<file path="config.mk">
export PLATFORM = ihp-sg13g2
export DESIGN_NAME = pending_encoder_32x5
export DESIGN_NICKNAME = d
export VERILOG_FILES = /design/src/rtl/pending_encoder_32x5.sv
export SDC_FILE = /design/constraint.sdc
export NUM_CORES = 1
export LEC_CHECK = 0
export BUFFER_PORTS_ARGS = -buffer_cell sg13g2_buf_2
export CAP_MARGIN = 25
export CORE_ASPECT_RATIO = 0.5
export CORE_MARGIN = 24
export CORE_UTILIZATION = 40
export DETAILED_ROUTE_END_ITERATION = 8
export GPL_TIMING_DRIVEN = 0
export RECOVER_POWER = 50
export SLEW_MARGIN = 20
export SYNTH_ARGS = -nofsm -noshare
export SYNTH_HDL_FRONTEND = slang
export SYNTH_SLANG_ARGS = --single-unit
export TNS_END_PERCENT = 50
</file>
<file path="constraint.sdc">
create_clock -name clk_i -period 4.1 [get_ports clk_i]
set_clock_uncertainty 0.05 [all_clocks]
set_input_delay 0.205 -clock clk_i [delete_from_list [all_inputs] [get_ports clk_i]]
set_output_delay 0.205 -clock clk_i [all_outputs]
set_load 0.02 [all_outputs]
</file>
<file path="src/rtl/pending_encoder_32x5.sv">
// Sequential 32-to-5 pending encoder.
// Captures a multi-hot request vector and emits the index of each set bit,
// lowest first, over a valid/ready handshake. A registered done pulse marks
// the end of each vector, including a loaded all-zero vector.
module pending_encoder_32x5 #(
   parameter int INPUT_WIDTH = 32,
   parameter int INDEX_WIDTH = $clog2(INPUT_WIDTH)
) (
   input  logic                   clk_i,
   input  logic                   rst_ni,
   input  logic                   load_i,
   input  logic [INPUT_WIDTH-1:0] vec_i,
   input  logic                   flush_i,
   input  logic                   ready_i,
   output logic                   valid_o,
   output logic [INDEX_WIDTH-1:0] idx_o,
   output logic                   busy_o,
   output logic                   done_o,
   output logic [INDEX_WIDTH:0]   remaining_o
);

   typedef enum logic {
      IDLE = 1'b0,
      EMIT = 1'b1
   } state_e;

   state_e                 state_q, state_d;
   logic [INPUT_WIDTH-1:0] pending_q, pending_d;
   logic                   done_q, done_d;

   logic [INDEX_WIDTH-1:0] lowestIdx;
   logic [INDEX_WIDTH:0]   popCount;
   logic                   emitting;

   assign emitting = (state_q == EMIT);

   // Priority encoder: scanning from the top lets the lowest set bit win.
   always_comb begin
      lowestIdx = '0;
      for (int i = INPUT_WIDTH - 1; i >= 0; i--) begin
         if (pending_q[i]) begin
            lowestIdx = INDEX_WIDTH'(i);
         end
      end
   end

   // Population count of the bits still waiting to be emitted.
   always_comb begin
      popCount = '0;
      for (int i = 0; i < INPUT_WIDTH; i++) begin
         popCount = popCount + (INDEX_WIDTH + 1)'(pending_q[i]);
      end
   end

   // Next-state logic; flush overrides load and handshake, and a handshake
   // clears the lowest set bit with the x & (x-1) trick.
   always_comb begin
      state_d   = state_q;
      pending_d = pending_q;
      done_d    = 1'b0;
      if (flush_i) begin
         state_d   = IDLE;
         pending_d = '0;
      end else begin
         case (state_q)
            IDLE: begin
               if (load_i) begin
                  if (vec_i != '0) begin
                     pending_d = vec_i;
                     state_d   = EMIT;
                  end else begin
                     done_d = 1'b1;
                  end
               end
            end
            EMIT: begin
               if (ready_i) begin
                  pending_d = pending_q & (pending_q - INPUT_WIDTH'(1));
                  if (pending_d == '0) begin
                     state_d = IDLE;
                     done_d  = 1'b1;
                  end
               end
            end
            default: begin
               state_d   = IDLE;
               pending_d = '0;
            end
         endcase
      end
   end

   // State, pending vector and done pulse registers.
   always_ff @(posedge clk_i or negedge rst_ni) begin
      if (!rst_ni) begin
         state_q   <= IDLE;
         pending_q <= '0;
         done_q    <= 1'b0;
      end else begin
         state_q   <= state_d;
         pending_q <= pending_d;
         done_q    <= done_d;
      end
   end

   assign valid_o     = emitting;
   assign busy_o      = emitting;
   assign idx_o       = emitting ? lowestIdx : '0;
   assign remaining_o = emitting ? popCount : '0;
   assign done_o      = done_q;

endmodule
</file>
==> impl_metrics.yaml, run 1 <==
outcome:
  status: "finished, final reports clean"
routing:
  routed_wl_mm: 21.01
  dr_wl_metal3_mm: 10.49
  dr.first_iter.drc_count: 309
  antenna_left: 0
  vias_per_cell: 6.414
  via_count: 4894
  first_pass_iters: 5
  metal2_length_mm: 9.510
  wl_metal4_um: 927
  wire_per_inst_um: 27.54
  drc: 0
die:
  rows: 25
  start_util_pct: 41.98
  die-area_mm2: 0.03618
  core_mm2: 0.01869
  n_tap_cell: 0
  dieHeight_um: 147.0
  io_pins: 51
  die_w_um: 246.1
layout:
  multi_input_area_mm2: 0.005182
  final_common_cell: "buf_1"
  layout_common_cells: "buf_1 (100), o21ai_1 (63), nand2_1 (55)"
  drive_above_1_share_pct: 11.53
  instances_no_fill: 763
  syn_to_final_growth_pct: 13.21
  nFillCells: 1176
  diodes: 0
  seq_area_mm2: 0.001666
  nNetsFinal: 796
run:
  cap_violations: 0
synthesis:
  syn_inst: 650
  netlist_area_mm2: 0.007845
  ys_warn_count: 1
  synthDistinctLibCells: 32
  ys_ff_latch: 34
  syn-num-nets: 687
  synth.avg_cell_area_um2: 12.07
  yosysSeqAreaShare_pct: 21.23
sta:
  rsz0062_at_grt: "false"
  relSlewSlack_pct: 83.12
  setup_viol: 0
  setup_ws_ps: 715.0
  drv_fanout: 0
  holdWs_ps: 160.0
  fmax_mhz: 295.4
  tns_ps: 0
  tightestPinTransition_ps: 423.3
  fin_crit_sh_pct: 82.56
  hold_violations: 0
  drv_slew: 0
  finalCriticalPeriod_ps: 3385
clock_network:
  clkTransAtPathRegs_ps: 30
  cts_tree: "built"
  cts-root-buf: "buf_8"
  hold_buffers: 0
  clockBufferDepth: 2
  clock_sinks: 34
  htree_levels: 3
  cts_setup_buffers: 0
  cts_resized: 0
  cts_inserted_buffers: 9
  insertion_delay_ps: 170
pwr:
  leakagePower_nw: 654.3
  vdd_drop_max_mv: 10.35
  power_density_mw_per_mm2: 240.2
global_routing:
  grt_pass1_wl_mm: 32.36
  antenna_found_initial: 0
  first_global_vias: 4973
  gr-total-overflow: 0
  track_usage_pct: 7.581
  grt_start_max_net_pins: 9
placement:
  io_buffers: 49
  placed_cells: 748
  gp_congestion: 0.4946
  hpwl_mm: 17.50
  dp_slack_ps: 931.9
worst_setup_path:
  start_kind: "flop"
  worstPathMaxFanout: 8
  critPathKind: "reg -> out"
  worst_setup_path_end_kind: "primary output"
  arrival_ps: 3130
  cp_data_required_time_ps: 3850
worst_hold_path:
  holdCritPathClass: "in -> reg"
-- cell usage after synthesis --
master	count	area, um2
buf_8	14	330.2
buf_1	46	333.8
or2_1	20	181.4
nand2_1	55	399.2
dfrbpq_1	34	1666
buf_2	6	54.43
or3_1	8	101.6
a21oi_1	51	462.7
nor3_2	1	16.33
buf_16	1	45.36
and4_1	2	29.03
buf_4	3	43.55
mux2_2	8	159.7
a21o_1	26	330.2
nor3_1	24	217.7
nand2b_1	12	108.9
mux2_1	8	145.2
a22oi_1	25	271.2
nor2b_1	19	172.4
nor4_1	15	163.3
nand3b_1	6	76.20
a221oi_1	8	116.1
nand3_1	41	372.0
o21ai_1	63	571.5
or3_2	2	29.03
nand4_1	12	130.6
nor2_1	40	290.3
xor2_1	9	130.6
inv_1	35	190.5
and3_1	2	25.40
and2_1	19	172.4
xnor2_1	35	508.0
-- layer usage --
| layer | global-route usage [%] | up-vias | share of wire [%] |
|---|---|---|---|
| Metal1 | - | 2486 | - |
| Metal2 | 16.89 | 2249 | 45 |
| Metal3 | 13.65 | 147 | 50 |
| Metal4 | 0.1089 | 12 | 4.4 |
| Metal5 | 0 | - | 0.40 |
-- power breakdown --
group | switching [W] | internal (W)
sequential | 0.0000109 | 0.000490
combinational | 0.000771 | 0.000586
clock | 0.000109 | 0.000166
total | 0.000891 | 0.00124
-- worst max-delay path: stages, from the launching register on --
cell	delay [ps]
dfrbpq_1	170
buf_2	70
buf_1	170
xnor2_1	140
xnor2_1	200
xnor2_1	170
xnor2_1	320
xor2_1	280
mux2_1	240
mux2_1	140
or2_1	130
o21ai_1	190
a22oi_1	120
a21oi_1	260
a21o_1	140
nand4_1	90
buf_2	130
-- final cells by class --
type                       count  share of cell area, %
sequential                    34                  18.75
buffer                        70                  9.070
multi-input combinational    511                  58.35
inverter                      35                  2.145
clock inverter                 6                 0.3677
timing repair buffer          98                  8.927
clock buffer                   9                  2.390
-- logic make-up after synthesis --
kind of cell	Yosys count	synth area share (%)
AND/OR/NAND/NOR	278	31.69
multiplexers	16	3.886
XOR/XNOR	44	8.142
flip-flops	34	21.23
buffers and inverters	105	12.72
AO/OA/AOI/OAI	173	22.33
-- final timing paths --
path	startpoint	to	slack (ps)	cells past startpoint
max in group asynchronous	rst_ni	pending_q[12]	3130	4
worst max register to register	pending_q[0]	done_o	1220	19
worst min-delay path	vec_i[0]	pending_q[0]	160	3
worst min register to register	pending_q[31]	pending_q[31]	300	3
min in group asynchronous	rst_ni	pending_q[31]	300	2
worst max-delay path	pending_q[9]	remaining_o[3]	710	16
-- flip-flops by register name, summed over array words and instances, names as in the netlist --
name and cells:
busy_o 1, done_o 1, pending_q 32
-- through the flow --
stage / area, um2 / total power (W) / utilization [%]
final: 8881 / 0.002134 / 47.52
after floorplan: 7845 / 0.001537 / -
after global placement: 8290 / 0.001793 / 44.36
after CTS: 8891 / 0.002133 / 47.57
after global routing: 8881 / 0.002297 / 47.52
after detailed placement: 8646 / 0.001855 / 46.26
Note: power is estimated with default switching activity, not from simulation.
==> run 2: changes to the inputs <==
Clock period 4.1 ns to 3.18 ns, I/O delays scaled along.
==> impl_metrics.yaml, run 2 (same netlist as run 1, synthesis figures left out) <==
worst_setup_path:
  r2r_cells: 19
  arrival_ps: 2740
  rr_startpoint: "pending_q[0]"
  worstPathMaxFanout: 8
  reg2reg_to: "done_o"
  reg2reg_slack_ps: 370
  start_kind: "flop"
  critPathKind: "reg -> out"
  worst_setup_path_end_kind: "primary output"
  cp_data_required_time_ps: 2970
  critical_path.startpoint: "pending_q[3]"
global_routing:
  grt_start_max_net_pins: 9
  gr-total-overflow: 0
  grt_pass1_wl_mm: 32.38
  first_global_vias: 4975
  antenna_found_initial: 0
  track_usage_pct: 7.586
clock_network:
  hold_buffers: 0
  cts_inserted_buffers: 9
  insertion_delay_ps: 170
  clockBufferDepth: 2
  htree_levels: 3
  cts-root-buf: "buf_8"
  cts_tree: "built"
  clkTransAtPathRegs_ps: 30
  clock_sinks: 34
routing:
  first_pass_iters: 4
  antenna_left: 0
  via_count: 4965
  drc: 0
  vias_per_cell: 6.341
  dr.first_iter.drc_count: 350
  wire_per_inst_um: 27.06
  routed_wl_mm: 21.19
sta:
  fin_crit_sh_pct: 92.88
  relSlewSlack_pct: 84.24
  setup_viol: 0
  hold_violations: 0
  rsz0062_at_grt: "false"
  drv_slew: 0
  tns_ps: 0
  drv_fanout: 0
  fmax_mhz: 338.6
  tightestPinTransition_ps: 395.2
  finalCriticalPeriod_ps: 2954
placement:
  hpwl_mm: 17.50
  placed_cells: 748
  io_buffers: 49
  gp_congestion: 0.4946
layout:
  drive_above_1_share_pct: 13.28
  largest_register_ffs: 32
  instances_no_fill: 783
  layout_common_cells: "buf_1 (107), o21ai_1 (63), buf_2 (59)"
  diodes: 0
  final_common_cell: "buf_1"
  nNetsFinal: 816
  regMostFlops: "pending_q"
  syn_to_final_growth_pct: 16.21
pwr:
  comb_power_share_pct: 66.0
  clkPwrFrac_pct: 12.1
  p_int_w: 0.001749
  power_density_mw_per_mm2: 324.0
  vdd_drop_max_mv: 12.37
  leakagePower_nw: 642.1
  swShare_pct: 40.76
  power_frac_seq_pct: 21.9
  p_sw_w: 0.001204
die:
  die_w_um: 246.1
  io_pins: 51
  die-area_mm2: 0.03618
  rows: 25
  start_util_pct: 41.98
  dieHeight_um: 147.0
  n_tap_cell: 0
  core_mm2: 0.01869
outcome:
  status: "finished, final reports clean"
worst_hold_path:
  holdCritPathClass: "in -> reg"
  hold_path_end: "pending_q[0]"
  min_from: "vec_i[0]"
  whs_path_depth: 3
run:
  cap_violations: 0
run 2: final cells by class:
cell class,count,area [um2]
Buffer,69,800.2
Clock inverter,6,32.66
Sequential cell,34,1666
Timing Repair Buffer,119,1016
Clock buffer,9,212.3
Multi-Input combinational cell,511,5200
Inverter,35,190.5
Fill cell,1172,9571
run 2: how the worst max path moves through the flow:
stage / endpoint / depth (start not counted)
after floorplan: remaining_o[3] / 14
after global placement: remaining_o[3] / 15
after detailed placement: remaining_o[3] / 16
after CTS: remaining_o[3] / 19
after global routing: remaining_o[2] / 20
final: remaining_o[4] / 20
run 2: through the flow:
step	worst slack (ps)	hold slack, ps	utilization [%]	power, W	area [um2]
finish	226.3	113.5	48.79	0.002954	9117
global route	14.16	103.5	48.79	0.003171	9117
CTS	7.765	101.4	47.79	0.002780	8930
detailed placement	57.92	292.1	46.26	0.002392	8646
global placement	208.0	289.7	44.36	0.002312	8290
floorplan	616.1	206.0	-	0.001982	7845
run 2: critical path, cell delays in order (launching register included):
cell and delay (ps):
dfrbpq_1 160, buf_1 110, buf_1 110, buf_2 140
o21ai_1 140, a21oi_1 100, o21ai_1 100, nand4_1 190
xor2_1 140, buf_2 110, xor2_1 100, xnor2_1 120
xnor2_1 160, buf_1 100, or3_2 210, a22oi_1 120
a21oi_2 80, buf_1 90, a22oi_1 80, nand3_1 100
buf_2 110
run 2: power groups by stage:
stage / clock, W / combinational (W) / sequential, W
after floorplan: 0 / 0.00133 / 0.000649
after global placement: 0 / 0.00166 / 0.000650
after detailed placement: 0 / 0.00174 / 0.000652
after CTS: 0.000357 / 0.00178 / 0.000646
after global routing: 0.000378 / 0.00214 / 0.000649
final: 0.000357 / 0.00195 / 0.000646
run 2: timing repair:
item / in CTS / in global routing
setup buffers: 1 / 20
resized for setup: 2 / 9
endpoints found under the setup margin: 4 / 5
pin swaps: 2 / 17
run 2: metal layers:
metal	global-route usage, %	vias to the layer above	part of all wire [%]	wire length (um)
Metal5	0	-	0.13	27
Metal4	0.1089	5	3.8	809
Metal3	13.66	160	50	10520
Metal2	16.91	2272	46	9830
Metal1	-	2528	-	-
==> run 3: changes to the inputs <==
--- a/config.mk
+++ b/config.mk
@@ -7,2 +7,3 @@
 export LEC_CHECK = 0
+export ABC_AREA = 1
 export BUFFER_PORTS_ARGS = -buffer_cell sg13g2_buf_2
==> constraint.sdc (replaced) <==
create_clock -name clk_i -period 3.18 [get_ports clk_i]
set_clock_uncertainty 0.05 [all_clocks]
set_input_delay 0.636 -clock clk_i [delete_from_list [all_inputs] [get_ports clk_i]]
set_output_delay 0.636 -clock clk_i [all_outputs]
set_load 0.02 [all_outputs]
==> impl_metrics.yaml, run 3 <==
synthesis:
  yosysSeqAreaShare_pct: 27.64
  ys_ff_latch: 34
  synth.avg_cell_area_um2: 11.39
  ys.flop_type: "dfrbpq_1"
  synthDistinctLibCells: 29
  synth.most_common_cell: "nand2_1"
  syn-num-nets: 566
  synth_top_cell_by_area: "dfrbpq_1"
  synth_commonest_cells: "nand2_1 (79), a21oi_1 (67), inv_1 (66)"
  synthTopCellsByArea: "dfrbpq_1 (28%), a21oi_1 (10%), nand2_1 (9.5%)"
  netlist_area_mm2: 0.006027
  syn_inst: 529
  ys_warn_count: 1
  synth_top_area_share_pct: 27.64
global_routing:
  gr-total-overflow: 0
  grt_start_max_net_pins: 9
  antenna_found_initial: 0
  first_global_vias: 4047
  track_usage_pct: 7.047
  grt_pass1_wl_mm: 24.18
clock_network:
  htree_levels: 3
  cts-root-buf: "buf_8"
  insertion_delay_ps: 170
  cts_inserted_buffers: 9
  clock_sinks: 34
  clockBufferDepth: 2
  cts_tree: "built"
  hold_buffers: 0
  clkTransAtPathRegs_ps: 30
die:
  rows: 22
  die-area_mm2: 0.02987
  dieHeight_um: 134.8
  start_util_pct: 41.83
  die_w_um: 221.6
  io_pins: 51
  n_tap_cell: 0
  core_mm2: 0.01441
pwr:
  p_sw_w: 0.001106
  vdd_drop_max_mv: 6.761
  clkPwrFrac_pct: 12.6
  swShare_pct: 40.95
  leakagePower_nw: 473.4
  p_int_w: 0.001594
  comb_power_share_pct: 62.0
  power_density_mw_per_mm2: 371.5
  power_frac_seq_pct: 25.3
layout:
  syn_to_final_growth_pct: 20.59
  layout_common_cells: "inv_1 (66), buf_1 (66), a21oi_1 (65)"
  fin_area_mm2: 0.007268
  nFillCells: 908
  diodes: 0
  drive_above_1_share_pct: 20.52
  instances_no_fill: 648
  regMostFlops: "pending_q"
  nNetsFinal: 681
  largest_register_ffs: 32
worst_setup_path:
  crit_end: "remaining_o[4]"
  critical_path.startpoint: "pending_q[1]"
  worst_setup_path_end_kind: "primary output"
  start_kind: "flop"
  worstPathMaxFanout: 4
  reg2reg_slack_ps: 690
  cp_data_required_time_ps: 2490
  reg2reg_to: "done_o"
  r2r_cells: 18
  critPathKind: "reg -> out"
  arrival_ps: 2550
  rr_startpoint: "pending_q[1]"
sta:
  finalCriticalPeriod_ps: 3232
  setup_viol: 3
  drv_fanout: 0
  rsz0062_at_grt: "true"
  hold_violations: 0
  fin_crit_sh_pct: 101.6
  setup_ws_ps: -51.96
  tightestPinTransition_ps: 256.4
  drv_slew: 0
  fmax_mhz: 309.4
  relSlewSlack_pct: 89.77
routing:
  via_count: 3928
  drc: 0
  antenna_left: 0
  wire_per_inst_um: 24.00
  vias_per_cell: 6.062
  routed_wl_mm: 15.55
  dr.first_iter.drc_count: 314
  first_pass_iters: 5
placement:
  placed_cells: 598
  io_buffers: 50
  placed_cell_area_mm2: 0.006619
  hpwl_mm: 12.79
  gp_congestion: 0.5309
outcome:
  failed_checks: "negative setup slack"
  status: "finished with violations"
run:
  cap_violations: 0
worst_hold_path:
  whs_path_depth: 2
  holdCritPathClass: "reg -> reg"
==> run 3: cell count changes in the layout (fill, tap and decap cells not counted), moves of 15 or more <==
cell and delta:
a21o_1 -21, a21oi_1 +15, and2_1 -16, buf_1 -41, buf_8 -16, inv_1 +25, inv_2 +15, nand2_2 +31
nor3_1 -17, o21ai_1 -40, or2_1 -19
==> run 3: per-stage QoR <==
step | utilization (%) | setup slack [ps] | setup TNS (ps) | hold WS, ps | total power [W]
floorplan | - | 427.0 | 0 | 241.2 | 0.001812
global placement | 44.98 | 70.51 | 0 | 263.4 | 0.002054
detailed placement | 45.93 | 18.83 | 0 | 268.0 | 0.002088
CTS | 49.46 | -24.17 | -24.17 | 275.6 | 0.002588
global route | 50.44 | -299.0 | -1222 | 297.3 | 0.002911
finish | 50.44 | -51.96 | -66.36 | 278.8 | 0.002701
==> run 3: final cells by class <==
class | count | area (um2) | area share (%)
buffer | 17 | 125.2 | 1.722
clock buffer | 9 | 212.3 | 2.921
clock inverter | 6 | 32.66 | 0.4493
inverter | 77 | 457.2 | 6.291
multi-input combinational | 401 | 3874 | 53.29
sequential | 34 | 1684 | 23.17
timing repair buffer | 104 | 883.6 | 12.16
==> run 3: cell families (layout without fill, tap and decap cells) <==
logic type                after synthesis  after routing  synth area share, %
and+or+nand+nor                       244            244                34.20
xor gates and xnor gates               25             25                6.021
DFF                                    34             34                27.64
buffers and inverters                  94            213                9.423
AOI/OAI and AO/OA                     132            132                22.72
==> run 3: what timing repair did <==
item	CTS	global route
setup buffers	25	11
setup endpoints to repair	4	6
resized for setup	16	25
pin swaps	21	28
==> run 3: critical path, cell delays in order, from the launching register on <==
cell      delay, ps
dfrbpq_2        200
inv_2            30
nand2_2          50
nand3_1         120
nand3_1          70
buf_4           110
nand2_2          50
nand2_1          40
nand3_1         140
nand3_1         100
nand3_1         140
nand2_1         100
nand2_2          50
nand3_1          50
buf_4           100
nand2_2          60
nand2_1          40
nand3_1         110
nand3_1          80
nand3_1         120
o21ai_1         160
nand2_2          90
nand2_2          60
nand2_2          60
nand2_2          30
nor2b_2         110
buf_8            90
==> run 3: power by group through the flow <==
stage | combinational (W) | sequential (W) | clock (W)
global route | 0.00186 | 0.000690 | 0.000360
global placement | 0.00137 | 0.000682 | 0
floorplan | 0.00114 | 0.000672 | 0
finish | 0.00168 | 0.000684 | 0.000341
CTS | 0.00156 | 0.000681 | 0.000344
detailed placement | 0.00141 | 0.000682 | 0
==> run 3: worst min-delay path by stage <==
stage,start,end,slack (ps)
detailed placement,pending_q[4],pending_q[4],270
global route,pending_q[0],pending_q[0],300
global placement,pending_q[4],pending_q[4],260
CTS,pending_q[4],pending_q[4],280
finish,pending_q[4],pending_q[4],280
floorplan,pending_q[4],pending_q[4],240
==> run 3: layer usage <==
metal | routed length (um) | part of all wire [%] | up-vias | GRT usage [%]
Metal1 | - | - | 2051 | -
Metal2 | 7014 | 45 | 1724 | 14.97
Metal3 | 7836 | 50 | 147 | 13.18
Metal4 | 682 | 4.4 | 6 | 0.2115
Metal5 | 16 | 0.10 | - | 0
